<file path="config.mk">
export PLATFORM = asap7
export DESIGN_NAME = gpio_port_ctrl_flat
export DESIGN_NICKNAME = d
export VERILOG_FILES = /design/src/rtl/gpio_port_ctrl_if.sv /design/src/rtl/gpio_port_ctrl.sv /design/src/flat_wrapper.sv
export SDC_FILE = /design/constraint.sdc
export NUM_CORES = 1
export LEC_CHECK = 0
export BUFFER_PORTS_ARGS = -buffer_cell BUFx2_ASAP7_75t_R
export CELL_PAD_IN_SITES_DETAIL_PLACEMENT = 0
export CELL_PAD_IN_SITES_GLOBAL_PLACEMENT = 1
export CORE_MARGIN = 1.2
export CORE_UTILIZATION = 30
export CORNER = BC
export CTS_CLUSTER_DIAMETER = 30
export DETAILED_ROUTE_END_ITERATION = 10
export HOLD_SLACK_MARGIN = 2.0
export PLACE_DENSITY = 0.58
export SYNTH_ARGS = -nofsm -noshare
export SYNTH_HDL_FRONTEND = slang
export SYNTH_SLANG_ARGS = --single-unit
</file>
<file path="constraint.sdc">
# times in ps, capacitances in fF
create_clock -name clk -period 310 [get_ports clk]
set_input_delay 62 -clock clk [delete_from_list [all_inputs] [get_ports clk]]
set_output_delay 62 -clock clk [all_outputs]
set_load 10 [all_outputs]
</file>
<file path="src/rtl/gpio_port_ctrl_if.sv">
// Register bus between the bus bridge (master) and one GPIO port controller (slave).
interface gpio_port_ctrl_if;
   logic        reg_wr;
   logic        reg_rd;
   logic [3:0]  reg_addr;
   logic [31:0] reg_wdata;
   logic [31:0] reg_rdata;

   modport master (output reg_wr, reg_rd, reg_addr, reg_wdata, input reg_rdata);
   modport slave  (input reg_wr, reg_rd, reg_addr, reg_wdata, output reg_rdata);
endinterface

</file>
<file path="src/rtl/gpio_port_ctrl.sv">
// GPIO port controller: pad configuration/output registers, input synchroniser,
// edge detection into write-1-clear pending flags and a level interrupt.
module gpio_port_ctrl #(
   parameter int WIDTH       = 16,
   parameter int SYNC_STAGES = 2
) (
   input  logic                 clk,
   input  logic                 rst_n,
   gpio_port_ctrl_if.slave      bus,
   output logic [WIDTH-1:0]     pad_out,
   output logic [WIDTH-1:0]     pad_dir,
   output logic [WIDTH-1:0]     pad_type,
   output logic [2*WIDTH-1:0]   pad_speed,
   output logic [2*WIDTH-1:0]   pad_pupd,
   input  logic [WIDTH-1:0]     pad_in,
   output logic                 irq
);

   typedef enum logic [3:0] {
      A_DIR = 4'h0, A_TYPE = 4'h1, A_OUT  = 4'h2, A_BSR   = 4'h3,
      A_IN  = 4'h4, A_IE   = 4'h5, A_RISE = 4'h6, A_FALL  = 4'h7,
      A_PEND = 4'h8, A_SPEED = 4'h9, A_PUPD = 4'hA
   } addr_e;

   logic [WIDTH-1:0]   dir_q, dir_d, type_q, type_d, out_q, out_d;
   logic [WIDTH-1:0]   ie_q, ie_d, rise_q, rise_d, fall_q, fall_d, pend_q, pend_d;
   logic [2*WIDTH-1:0] speed_q, speed_d, pupd_q, pupd_d;
   logic [31:0]        rdata_q, rdata_d, rd_val;
   logic               irq_q, irq_d;
   logic [SYNC_STAGES-1:0][WIDTH-1:0] sync_q;
   logic [WIDTH-1:0]   prev_q, sync_in, rise_ev, fall_ev, pend_set, pend_clr;
   logic [1:0]         warm_q;
   logic               dly_q, warm_inc, edge_en;

   assign sync_in = sync_q[SYNC_STAGES-1];
   assign rise_ev = sync_in & ~prev_q;
   assign fall_ev = ~sync_in & prev_q;

   // A 3-deep synchroniser needs one extra masked cycle, so the counter
   // idles for the first cycle after reset in that configuration.
   assign warm_inc = (SYNC_STAGES < 3) || dly_q;
   assign edge_en  = (warm_q == 2'd3);
   assign pend_set = edge_en ? ((rise_ev & rise_q) | (fall_ev & fall_q)) : '0;

   always_comb begin
      dir_d    = dir_q;
      type_d   = type_q;
      out_d    = out_q;
      ie_d     = ie_q;
      rise_d   = rise_q;
      fall_d   = fall_q;
      speed_d  = speed_q;
      pupd_d   = pupd_q;
      pend_clr = '0;
      if (bus.reg_wr) begin
         case (bus.reg_addr)
            A_DIR:   dir_d   = bus.reg_wdata[WIDTH-1:0];
            A_TYPE:  type_d  = bus.reg_wdata[WIDTH-1:0];
            A_OUT:   out_d   = bus.reg_wdata[WIDTH-1:0];
            // Set is applied after clear so it wins on a shared bit.
            A_BSR:   out_d   = (out_q & ~bus.reg_wdata[16 +: WIDTH]) | bus.reg_wdata[WIDTH-1:0];
            A_IE:    ie_d    = bus.reg_wdata[WIDTH-1:0];
            A_RISE:  rise_d  = bus.reg_wdata[WIDTH-1:0];
            A_FALL:  fall_d  = bus.reg_wdata[WIDTH-1:0];
            A_PEND:  pend_clr = bus.reg_wdata[WIDTH-1:0];
            A_SPEED: speed_d = bus.reg_wdata[2*WIDTH-1:0];
            A_PUPD:  pupd_d  = bus.reg_wdata[2*WIDTH-1:0];
            default: ;
         endcase
      end
      pend_d = (pend_q & ~pend_clr) | pend_set;
      irq_d  = |(pend_q & ie_q);
   end

   always_comb begin
      rd_val = '0;
      case (bus.reg_addr)
         A_DIR:   rd_val = 32'(dir_q);
         A_TYPE:  rd_val = 32'(type_q);
         A_OUT:   rd_val = 32'(out_q);
         A_IN:    rd_val = 32'(sync_in);
         A_IE:    rd_val = 32'(ie_q);
         A_RISE:  rd_val = 32'(rise_q);
         A_FALL:  rd_val = 32'(fall_q);
         A_PEND:  rd_val = 32'(pend_q);
         A_SPEED: rd_val = 32'(speed_q);
         A_PUPD:  rd_val = 32'(pupd_q);
         default: rd_val = '0;
      endcase
      rdata_d = bus.reg_rd ? rd_val : rdata_q;
   end

   always_ff @(posedge clk or negedge rst_n) begin
      if (!rst_n) begin
         dir_q   <= '0;
         type_q  <= '0;
         out_q   <= '0;
         ie_q    <= '0;
         rise_q  <= '0;
         fall_q  <= '0;
         pend_q  <= '0;
         speed_q <= '0;
         pupd_q  <= '0;
         rdata_q <= '0;
         irq_q   <= 1'b0;
         sync_q  <= '0;
         prev_q  <= '0;
         warm_q  <= 2'd0;
         dly_q   <= 1'b0;
      end else begin
         dir_q   <= dir_d;
         type_q  <= type_d;
         out_q   <= out_d;
         ie_q    <= ie_d;
         rise_q  <= rise_d;
         fall_q  <= fall_d;
         pend_q  <= pend_d;
         speed_q <= speed_d;
         pupd_q  <= pupd_d;
         rdata_q <= rdata_d;
         irq_q   <= irq_d;
         sync_q  <= {sync_q[SYNC_STAGES-2:0], pad_in};
         prev_q  <= sync_in;
         dly_q   <= 1'b1;
         if (warm_inc && !edge_en) warm_q <= warm_q + 2'd1;
      end
   end

   assign pad_out       = out_q;
   assign pad_dir       = dir_q;
   assign pad_type      = type_q;
   assign pad_speed     = speed_q;
   assign pad_pupd      = pupd_q;
   assign irq           = irq_q;
   assign bus.reg_rdata = rdata_q;

endmodule
</file>
<file path="src/flat_wrapper.sv">
// flat-port wrapper written by rule: the top's interface ports become plain ports
module gpio_port_ctrl_flat 
#(
   parameter int WIDTH       = 16,
   parameter int SYNC_STAGES = 2
)
  (clk, rst_n, pad_out, pad_dir, pad_type, pad_speed, pad_pupd, pad_in, irq, bus_reg_wr, bus_reg_rd, bus_reg_addr, bus_reg_wdata, bus_reg_rdata);
  gpio_port_ctrl_if bus_i ();
  input  logic clk;
  input  logic rst_n;
  output logic [WIDTH-1:0] pad_out;
  output logic [WIDTH-1:0] pad_dir;
  output logic [WIDTH-1:0] pad_type;
  output logic [2*WIDTH-1:0] pad_speed;
  output logic [2*WIDTH-1:0] pad_pupd;
  input  logic [WIDTH-1:0] pad_in;
  output logic irq;
  input wire logic [$bits(bus_i.reg_wr)-1:0] bus_reg_wr;
  input wire logic [$bits(bus_i.reg_rd)-1:0] bus_reg_rd;
  input wire logic [$bits(bus_i.reg_addr)-1:0] bus_reg_addr;
  input wire logic [$bits(bus_i.reg_wdata)-1:0] bus_reg_wdata;
  output wire logic [$bits(bus_i.reg_rdata)-1:0] bus_reg_rdata;
  assign bus_i.reg_wr = bus_reg_wr;
  assign bus_i.reg_rd = bus_reg_rd;
  assign bus_i.reg_addr = bus_reg_addr;
  assign bus_i.reg_wdata = bus_reg_wdata;
  assign bus_reg_rdata = bus_i.reg_rdata;
  gpio_port_ctrl #(.WIDTH(WIDTH), .SYNC_STAGES(SYNC_STAGES)) u_core (.clk(clk), .rst_n(rst_n), .bus(bus_i), .pad_out(pad_out), .pad_dir(pad_dir), .pad_type(pad_type), .pad_speed(pad_speed), .pad_pupd(pad_pupd), .pad_in(pad_in), .irq(irq));
endmodule
</file>
==> Yosys cells after proc, flatten, opt, wreduce, memory -nomap -nowiden <==
Index checks and enable logic that the tools add are counted.
{ "classes": {"addsub": 1, "n_eq_ne": 11, "muxes": 5, "n_bitwise": 14, "n_reduce_logical": 11} }
{ "op_table": {"columns": ["operator", "n"], "rows": [
  ["$pmux 32 s10", 1],
  ["$and 16x16->16", 7],
  ["$not 16->16", 4],
  ["$mux 16", 3],
  ["$or 16x16->16", 3],
  ["$pmux 16 s2", 1],
  ["$eq 4x3->1 const B", 4],
  ["$reduce_and 2->1", 8],
  ["$reduce_or 16->1", 1],
  ["$eq 4x4->1 const B", 3],
  ["$eq 4x2->1 const B", 2],
  ["$eq 4x1->1 const B", 1],
  ["$logic_not 4->1", 1],
  ["$add 2x1->2 const B", 1],
  ["$eq 2x2->1 const B", 1],
  ["$reduce_bool 2->1", 1]
]} }
{ "word_totals": {"reg_bits": 259, "input_bits": 56, "out_inout_bits": 145, "elab_cells": 57} }

==> Depth between registers and ports, before layout <==
Gate-level depths: netlist of the first run.
{ "logic_depth": {"word_depth": 6, "depth_mapped": 9, "depth_no_buf": 5} }

==> Least setup slack after synthesis of the first run <==
Ideal clock, no wire load.
{ "synth_path": {"kind": "input-to-reg", "start": "in bus_reg_addr[1]", "end": "reg u_core.rdata_q[8], in the netlist u_core.bus.reg_rdata[8]", "setup_time_ps": 15.5, "arrival_time_ps": 192.6, "t_required_ps": 294.5, "setup_slack_ps": 101.8, "path_stages": 7, "path_buffers": 2, "cell_sequence": "BUFx6f -> INVx2 -> OR4x1 -> BUFx2 -> OA22x2 -> AND3x1 -> AOI22x1"} }
{ "synth_between": {"elab_chain_len": 2, "word_cells_on_any_way": 11, "cone_classes": "eq/ne: 9; mux: 1; reduce/logical: 1"} }
{ "synth_rtl": {"columns": ["element", "line_no", "rtl"], "rows": [
  ["start, declared", "flat_wrapper.sv:20", "input wire logic [$bits(bus_i.reg_addr)-1:0] bus_reg_addr;"],
  ["$eq 4x4->1, or another cell as far along", "gpio_port_ctrl.sv:77", "case (bus.reg_addr)"],
  ["$pmux 32 s10 (*)", "gpio_port_ctrl.sv:77", null],
  ["end signal, assigned", "gpio_port_ctrl.sv:120", "rdata_q <= rdata_d;"],
  ["end, declared", "gpio_port_ctrl.sv:28", "logic [31:0] rdata_q, rdata_d, rd_val;"]
]} }
Every way passes the cells marked *; elsewhere a longest branch is shown, timed or not.
A chain may end at the register's enable or synchronous reset.

==> Final worst setup path of the first run <==
{ "layout_path": {"start": "reg u_core.pupd_q[9], in the netlist u_core.pad_pupd[9]", "end": "out pad_pupd[9]"} }
{ "layout_rtl": {"columns": ["element", "line_no", "rtl"], "rows": [
  ["start, declared", "gpio_port_ctrl.sv:27", "logic [2*WIDTH-1:0] speed_q, speed_d, pupd_q, pupd_d;"],
  ["start signal, assigned", "gpio_port_ctrl.sv:119", "pupd_q <= pupd_d;"],
  ["end, declared", "flat_wrapper.sv:15", "output logic [2*WIDTH-1:0] pad_pupd;"]
]} }
No word-level cell between the ends.

==> results of run 1 <==
kinds of logic after synthesis:
logic type	after synthesis	synth area share [%]
flip-flops	259	56.2
buffers and inverters	276	8.99
AO/OA/AOI/OAI	344	21.9
other	1	0.0250
AND/OR/NAND/NOR	250	12.9
worst paths after layout:
path	endpoint	slack (ps)
max in group asynchronous	u_core.sync_q[15]	185
min in group asynchronous	u_core.bus.reg_rdata[23]	12
max	pad_pupd[9]	86
max reg2reg	u_core.pend_q[13]	166
min	u_core.sync_q[3]	6
min reg2reg	u_core.sync_in[3]	31
final cells by class:
type | count | area [um^2]
Tie cell | 259 | 11.3
Timing Repair Buffer | 255 | 19.7
Clock buffer | 22 | 5.96
Multi-Input combinational cell | 594 | 60.8
Tap cell | 176 | 5.13
Clock inverter | 5 | 0.379
Fill cell | 2849 | 362
Inverter | 200 | 8.85
Sequential cell | 259 | 98.2
critical path, delay by kind of cell, from the launching register on:
kind | cells | cell delay, ps
DFF | 1 | 57
buffers and inverters | 2 | 38
power by group through the flow:
stage	Combinational (mW)	Sequential, mW	Clock [mW]
after floorplan	1.07	1.58	0
after global placement	1.35	1.64	0
after detailed placement	1.35	1.64	0
after CTS	1.36	1.62	1.03
after global routing	1.40	1.63	1.07
final	1.35	1.62	1.02
cells in the final DEF, fill, tap and decap left out, drive strengths merged:
master	n
BUF	277
DFFASRHQN	259
TIEHI	259
INV	205
AO21	174
NOR2	149
OA22	56
NAND2	35
OR3	34
OA211	32
AOI21	16
OA222	16
AND3	16
AOI22	16
OAI21	16
AO22	16
OR4	10
AND4	4
OA21	2
OR2	1
AND2	1
routing by layer:
layer / global-route usage (%) / vias up
M1: - / 4361
M2: 20.9 / 7283
M3: 15.9 / 718
M4: 1.97 / 144
M5: 1.90 / 0
M6: 0 / 0
M7: 0 / -
timing repair:
action | CTS | global route
endpoints found under the hold margin | 16 | 1
hold buffers | 23 | 1
resized for setup | 0 | 0
==> metrics.yaml, run 1 <==
clkLatencyLatePin_ps: 67
wl_um: 5000
max-slew-margin-rel_pct: 42.5
gp_congestion: 0.567
design_area_um2: 210
cts_made_buffers: 16
postCtsSetupRepairBufs: 0
netlist_area_um2: 175
layout-drive-gt1-share_pct: 25.3
ys_warn_count: 1
timing.final.max_slew_violations: 0
drtIter0Drc: 312
synth_top_cell_area_share_pct: 56.2
finalNetCount: 1641
max-vdd-ir-drop_mv: 5.49
worst_pin_slew_ps: 184
grt_overflow: 0
status: "finished clean"
p_sw_share_pct: 40.3
die_area_um2: 704
pwr-share-clk_pct: 25.5
required_ps: 248
post-route-period-util_pct: 72.4
cp-startpoint: "u_core.pad_pupd[9]"
leakagePower_nw: 92.7
portBuffers: 200
htreeDepth: 1
initial_core_util_pct: 30.5
hold_class: "in -> reg"
p_sw_mw: 1.61
powerDensity_mw_per_mm2: 19000
final_cell_count_no_fill: 1770
r2r_start: "u_core.warm_q[1]"
clockBufferDepth: 3
power_frac_comb_pct: 34.0
drcViolationCount: 0
cts-root-buf: "BUFx8"
postRouteAntennaNets: 0
synthFlopType: "DFFASRHQNx1"
dp_cells: 1719
power_mw: 3.99
hold_ws_ps: 5.53
synthArstFlopShare_pct: 100
first_pass_iters: 4
dp_slack_ps: 41.6
grt_max_degree: 66
track_usage_pct: 8.28
grt_pass1_wl_um: 7140
skew_ps: 6.48
vias: 12500
reg2reg_depth: 3
ios: 201
hold_violations: 0
synthTopCellsByArea: "DFFASRHQNx1, AO21x1, NOR2x1"
clock_sinks: 259
wl_per_cell_um: 2.82
crit_chain: "INVx1 > BUFx2"
crit_slowest_cell: "DFFASRHQNx1"
worstSetupStartpointType: "flop"
slowest_delay_ps: 57
finalCriticalPeriod_ps: 224
netlist_instances: 1130
clk_pin_slew_ps: 14
m2_length_um: 2120
die_y_um: 26.5
wl_m4_um: 411
synth_top_area_cell: "DFFASRHQNx1"
coreArea_um2: 572
ys_seq_elements: 259
intPower_mw: 2.38
worstSetupEndpointType: "output port"
cts_tree: "built"
die_w_um: 26.5
setup_viol: 0
critPathMaxFanout: 3
syn_avg_cell_area_um2: 0.155
synth_most_common_cell: "DFFASRHQNx1"
yosysSeqAreaShare_pct: 56.2
first_global_vias: 10800
via_per_inst: 7.07
top_layer_used: "M5"
cap_violations: 0
synth_commonest_cells: "DFFASRHQNx1, INVx1, AO21x1, NOR2x1, OA22x2"
crit_type: "reg -> out"
antenna_cells: 0
place_hpwl_um: 3660
tns_ps: 0
fin_util_pct: 36.8
m3_length_um: 2300
critPathArrivalTime_ps: 162
seq_power_share_pct: 40.6
place_area_um2: 202
fmaxAchievable_mhz: 4460
holdCritStartpoint: "pad_in[3]"
hold_depth: 2
rsz0062_at_grt: "false"
setup_ws_ps: 85.6
synth_cell_types: 29
rows: 88
syn2layout_area_growth_pct: 20.4
No activity file was read; power rests on OpenSTA's default activity.
==> run 2: changes to the inputs <==
==> constraint.sdc (replaced) <==
# times in ps, capacitances in fF
create_clock -name clk -period 220 [get_ports clk]
set_input_delay 44 -clock clk [delete_from_list [all_inputs] [get_ports clk]]
set_output_delay 44 -clock clk [all_outputs]
set_load 10 [all_outputs]
==> metrics.yaml, run 2 (same netlist as run 1, synthesis figures left out) <==
status: "finished clean"
slowest_delay_ps: 50  # -7 ps
portBuffers: 200  # unchanged
intPower_mw: 3.41  # +43%
m2_length_um: 2120  # about the same
syn2layout_area_growth_pct: 24.3
layout-drive-gt1-share_pct: 28.8  # +3.5 points
first_global_vias: 11200  # +3.1%
drtIter0Drc: 311  # -0.32%
ios: 201  # unchanged
critPathTopFamily: "flip-flops"
post-route-period-util_pct: 94.0
worstSetupEndpointType: "output port"
postRouteAntennaNets: 0  # unchanged
die_area_um2: 704  # unchanged
powerDensity_mw_per_mm2: 26100  # +38%
place_hpwl_um: 3710  # +1.4%
cts-root-buf: "BUFx8"
setup_ws_ps: 13.1  # -72.5 ps
first_pass_iters: 4  # unchanged
initial_core_util_pct: 30.5  # unchanged
htreeDepth: 1  # unchanged
track_usage_pct: 8.34  # +0.054 points
finalNetCount: 1719  # +4.8%
rsz0062_at_grt: "false"
dp_slack_ps: 5.11  # -36.5 ps
critPathMaxFanout: 3  # unchanged
grt_pass1_wl_um: 7210  # +0.87%
crit_buf_inv: 2  # unchanged
fmaxAchievable_mhz: 4830
required_ps: 176  # -72 ps
max-slew-margin-rel_pct: 71.9  # +29 points
antenna_cells: 0  # unchanged
clkLatencyLatePin_ps: 67  # about the same
p_sw_mw: 2.26  # +41%
clockBufferDepth: 3  # unchanged
n_fill_cell: 2928  # +2.8%
tns_ps: 0  # unchanged
m3_length_um: 2310  # +0.17%
leakagePower_nw: 99.1  # +6.9%
final_common_cell: "BUFx2"
dp_cells: 1740  # +1.2%
cts_tree: "built"
wl_m4_um: 397  # -3.4%
skew_ps: 6.17  # -0.309 ps
crit_slowest_cell: "DFFASRHQNx1"
gp_congestion: 0.565  # -0.34%
critPathArrivalTime_ps: 163  # about the same
drcViolationCount: 0  # unchanged
coreArea_um2: 572  # unchanged
seq_power_share_pct: 40.2  # -0.4 points
power_frac_comb_pct: 34.1  # about the same
rows: 88  # unchanged
clk_pin_slew_ps: 15  # about the same
crit_type: "reg -> out"
worst_pin_slew_ps: 90.0  # -94.1 ps
worstSetupStartpointType: "flop"
top_layer_used: "M5"
p_sw_share_pct: 39.9  # -0.37 points
pwr-share-clk_pct: 25.6  # about the same
clock_sinks: 259  # unchanged
cts_made_buffers: 16  # unchanged
die_w_um: 26.5  # unchanged
final_cell_count_no_fill: 1849  # +4.5%
die_y_um: 26.5  # unchanged
hold_violations: 0  # unchanged
mostFrequentLayoutCells: "BUFx2, DFFASRHQNx1, TIEHIx1"
vias: 12700  # +1.6%
hold_class: "in -> reg"
wl_per_cell_um: 2.69  # -4.9%
cap_violations: 0  # unchanged
via_per_inst: 6.87  # -2.7%
max-vdd-ir-drop_mv: 8.31  # +51%
grt_overflow: 0  # unchanged
setup_viol: 0  # unchanged
grt_max_degree: 37  # -44%
crit_chain: "INVx1 > BUFx2"
timing.final.max_slew_violations: 0  # unchanged
wl_um: 4970  # -0.66%
finalCriticalPeriod_ps: 207
## run 2: cell count changes in the layout (fill, tap and decap cells not counted)
cell and change:
INVx3 -3, BUFx2 +59, BUFx8 +3, BUFx12 -1, BUFx3 +5, BUFx24 -1, BUFx6f +17
## run 2: repair_timing
action,CTS,global route
resized for setup,0,0
setup buffers,0,0
hold endpoints to repair,132,8
hold buffers,76,5
## run 2: per-stage QoR
step | cell area (um^2) | util, % | power (mW) | hold slack [ps]
6_report | 217 | 38.0 | 5.67 | 4.15
5_1_grt | 217 | 38.0 | 5.84 | 2.60
4_1_cts | 217 | 37.9 | 5.71 | 2.07
3_5_place_dp | 205 | 35.8 | 4.23 | 31.1
3_3_place_gp | 205 | 35.8 | 4.22 | 31.1
2_1_floorplan | 186 | - | 3.73 | 27.1
## run 2: worst paths after layout
check	to	slack, ps	start	cells after the start
worst max-delay path	pad_type[2]	13	u_core.pad_type[2]	2
worst min-delay path	u_core.rise_q[4]	4	bus_reg_wdata[4]	2
worst max register to register	u_core.pend_q[9]	78	u_core.warm_q[1]	3
worst min register to register	u_core.sync_in[6]	27	u_core.sync_q[6]	1
max in group asynchronous	u_core.sync_q[7]	142	rst_n	4
min in group asynchronous	u_core.bus.reg_rdata[8]	10	rst_n	3
## run 2: worst register-to-register path, stage delays in order, from the launching register on
cell and delay [ps]:
DFFASRHQNx1 50, OR2x2 38, AO21x1 28, NAND2x1 10
## run 2: cell type report
| type | count | area, um^2 | area share [%] |
|---|---|---|---|
| sequential | 259 | 98.2 | 45.2 |
| timing repair buffer | 333 | 26.4 | 12.1 |
| inverter | 200 | 8.85 | 4.08 |
| multi-input combinational | 594 | 60.8 | 28.0 |
| clock inverter | 2 | 0.160 | 0.0739 |
| tie | 259 | 11.3 | 5.22 |
| tap | 176 | 5.13 | 2.36 |
| clock buffer | 26 | 6.40 | 2.95 |
## run 2: metal layers
metal | global-route usage, % | vias to the layer above
M3 | 16.1 | 736
M4 | 1.92 | 146
M6 | 0 | 0
M5 | 1.64 | 0
M1 | - | 4518
M7 | 0 | -
M2 | 21.2 | 7308
## run 2: power groups by stage
stage	combinational, mW	sequential [mW]	clock [mW]
floorplan	1.51	2.22	0
global placement	1.90	2.32	0
detailed placement	1.91	2.31	0
CTS	1.95	2.28	1.48
global route	2.01	2.30	1.53
finish	1.94	2.28	1.45
==> run 3: changes to the inputs <==
--- a/config.mk
+++ b/config.mk
@@ -5,7 +5,6 @@
 export SDC_FILE = /design/constraint.sdc
 export NUM_CORES = 1
 export LEC_CHECK = 0
-export BUFFER_PORTS_ARGS = -buffer_cell BUFx2_ASAP7_75t_R
 export CELL_PAD_IN_SITES_DETAIL_PLACEMENT = 0
 export CELL_PAD_IN_SITES_GLOBAL_PLACEMENT = 1
 export CORE_MARGIN = 1.2
@@ -13,8 +12,10 @@
 export CORNER = BC
 export CTS_CLUSTER_DIAMETER = 30
 export DETAILED_ROUTE_END_ITERATION = 10
+export DONT_BUFFER_PORTS = 1
 export HOLD_SLACK_MARGIN = 2.0
-export PLACE_DENSITY = 0.58
+export PLACE_DENSITY = 0.54
+export REMOVE_ABC_BUFFERS = 1
 export SYNTH_ARGS = -nofsm -noshare
 export SYNTH_HDL_FRONTEND = slang
 export SYNTH_SLANG_ARGS = --single-unit
==> metrics.yaml, run 3 (same netlist as run 1, synthesis figures left out) <==
status: "finished clean"
wl_per_cell_um: 2.97  # +11%
cp-startpoint: "u_core.pad_type[8]"
max-slew-margin-rel_pct: 1.28  # -71 points
n_fill_cell: 2809  # -4.1%
crit_chain: "INVx1"
m3_length_um: 2320  # +0.56%
finalCriticalPeriod_ps: 207  # -0.282 ps
design_area_um2: 208  # -4.3%
wl_m4_um: 510  # +28%
finalNetCount: 1588  # -7.6%
hold_violations: 0  # unchanged
gp_congestion: 0.570  # +0.97%
place_hpwl_um: 3350  # -9.5%
cap_violations: 0  # unchanged
max-vdd-ir-drop_mv: 6.68  # -20%
holdCritStartpoint: "bus_reg_wdata[9]"
cts-root-buf: "BUFx8"
rr_endpoint: "u_core.pend_q[8]"
clk_pin_slew_ps: 17  # +2 ps
powerDensity_mw_per_mm2: 26500  # +1.6%
m2_length_um: 2150  # +1.4%
ios: 201  # unchanged
initial_core_util_pct: 30.5  # unchanged
skew_ps: 6.22  # +0.0509 ps
grt_max_degree: 260  # +600%
cts_made_buffers: 17  # +1
rows: 88  # unchanged
grt_overflow: 0  # unchanged
layout-drive-gt1-share_pct: 22.8  # -6.0 points
first_pass_iters: 4  # unchanged
worst_pin_slew_ps: 316  # +226 ps
antenna_cells: 0  # unchanged
coreArea_um2: 572  # unchanged
die_w_um: 26.5  # unchanged
clockBufferDepth: 3  # unchanged
leakagePower_nw: 93.1  # -6.1%
die_area_um2: 704  # unchanged
drtIter0Drc: 355  # +14%
reg2reg_depth: 3  # unchanged
clkLatencyLatePin_ps: 67  # about the same
crit_type: "reg -> out"
first_global_vias: 10800  # -3.0%
cts_tree: "built"
place_area_um2: 188  # -8.1%
timing.final.max_slew_violations: 0  # unchanged
rsz0062_at_grt: "false"
hold_class: "in -> reg"
required_ps: 176  # about the same
setup_viol: 0  # unchanged
grt_pass1_wl_um: 7210  # +0.11%
clock_sinks: 259  # unchanged
wl_um: 5100  # +2.7%
crit_buf_inv: 1  # -1
critPathMaxFanout: 3  # unchanged
htreeDepth: 1  # unchanged
die_y_um: 26.5  # unchanged
critPathTopFamily: "flip-flops"
hold_depth: 2  # unchanged
syn2layout_area_growth_pct: 19.0
hold_ws_ps: 2.79  # -1.36 ps
vias: 12400  # -2.5%
slowest_delay_ps: 55  # +4 ps
portBuffers: 0  # -100%
fmaxAchievable_mhz: 4840  # +0.14%
worstSetupEndpointType: "output port"
post-route-period-util_pct: 93.9  # -0.13 points
crit_slowest_cell: "DFFASRHQNx1"
postRouteAntennaNets: 0  # unchanged
critPathArrivalTime_ps: 163  # about the same
r2r_slack_ps: 71  # -7 ps
r2r_start: "u_core.warm_q[1]"
drcViolationCount: 0  # unchanged
via_per_inst: 7.21  # +4.9%
track_usage_pct: 8.46  # +0.13 points
hold-path-endpoint: "u_core.pad_speed[9]"
mostFrequentLayoutCells: "DFFASRHQNx1, TIEHIx1, INVx1"
worstSetupStartpointType: "flop"
-- run 3: worst max path at each step --
stage | end | slack (ps) | cells after the start
after floorplan | u_core.pad_pupd[0] | -59 | 5
final | pad_type[8] | 13 | 1
after detailed placement | u_core.bus.reg_rdata[0] | 23 | 5
after global placement | u_core.bus.reg_rdata[6] | 24 | 6
after global routing | pad_speed[15] | 7 | 1
after CTS | pad_speed[15] | 9 | 1
-- run 3: area by class of cell --
| class | count | area (um^2) | share of cell area, % |
|---|---|---|---|
| Sequential cell | 259 | 98.2 | 47.2 |
| Multi-Input combinational cell | 594 | 60.8 | 29.2 |
| Timing Repair Buffer | 201 | 16.6 | 7.99 |
| Tie cell | 259 | 11.3 | 5.45 |
| Inverter | 200 | 8.86 | 4.26 |
| Clock buffer | 25 | 6.50 | 3.13 |
| Tap cell | 176 | 5.13 | 2.47 |
| Clock inverter | 3 | 0.525 | 0.252 |
-- run 3: power breakdown --
group / total [mW] / internal [mW] / leakage, nW / switching (mW)
clock: 1.51 / 0.838 / 6.69 / 0.670
sequential: 2.26 / 1.94 / 30.7 / 0.318
combinational: 1.75 / 0.526 / 55.7 / 1.22
total: 5.52 / 3.30 / 93.1 / 2.21
-- run 3: through the flow --
step	utilization [%]	setup WS, ps	TNS, ps	power, mW	cells
2_1_floorplan	-	-59.2	-2234	3.70	1312
3_3_place_gp	32.9	24.3	0	3.87	1525
3_5_place_dp	32.9	23.2	0	3.88	1525
4_1_cts	36.1	9.20	0	5.52	1709
5_1_grt	36.3	6.76	0	5.68	1717
6_report	36.3	13.4	0	5.52	1717
-- run 3: repair_timing --
item / in CTS / in global routing
gates resized for setup: 0 / 0
setup buffers: 0 / 0
hold endpoints to repair: 465 / 56
hold buffers: 156 / 6
-- run 3: layer usage --
layer,share of wire (%),vias up,track usage (%)
M7,0,-,0
M6,0,0,0
M5,2.4,0,1.26
M4,10,129,3.08
M3,45,699,16.2
M2,42,7301,21.0
M1,-,4255,-
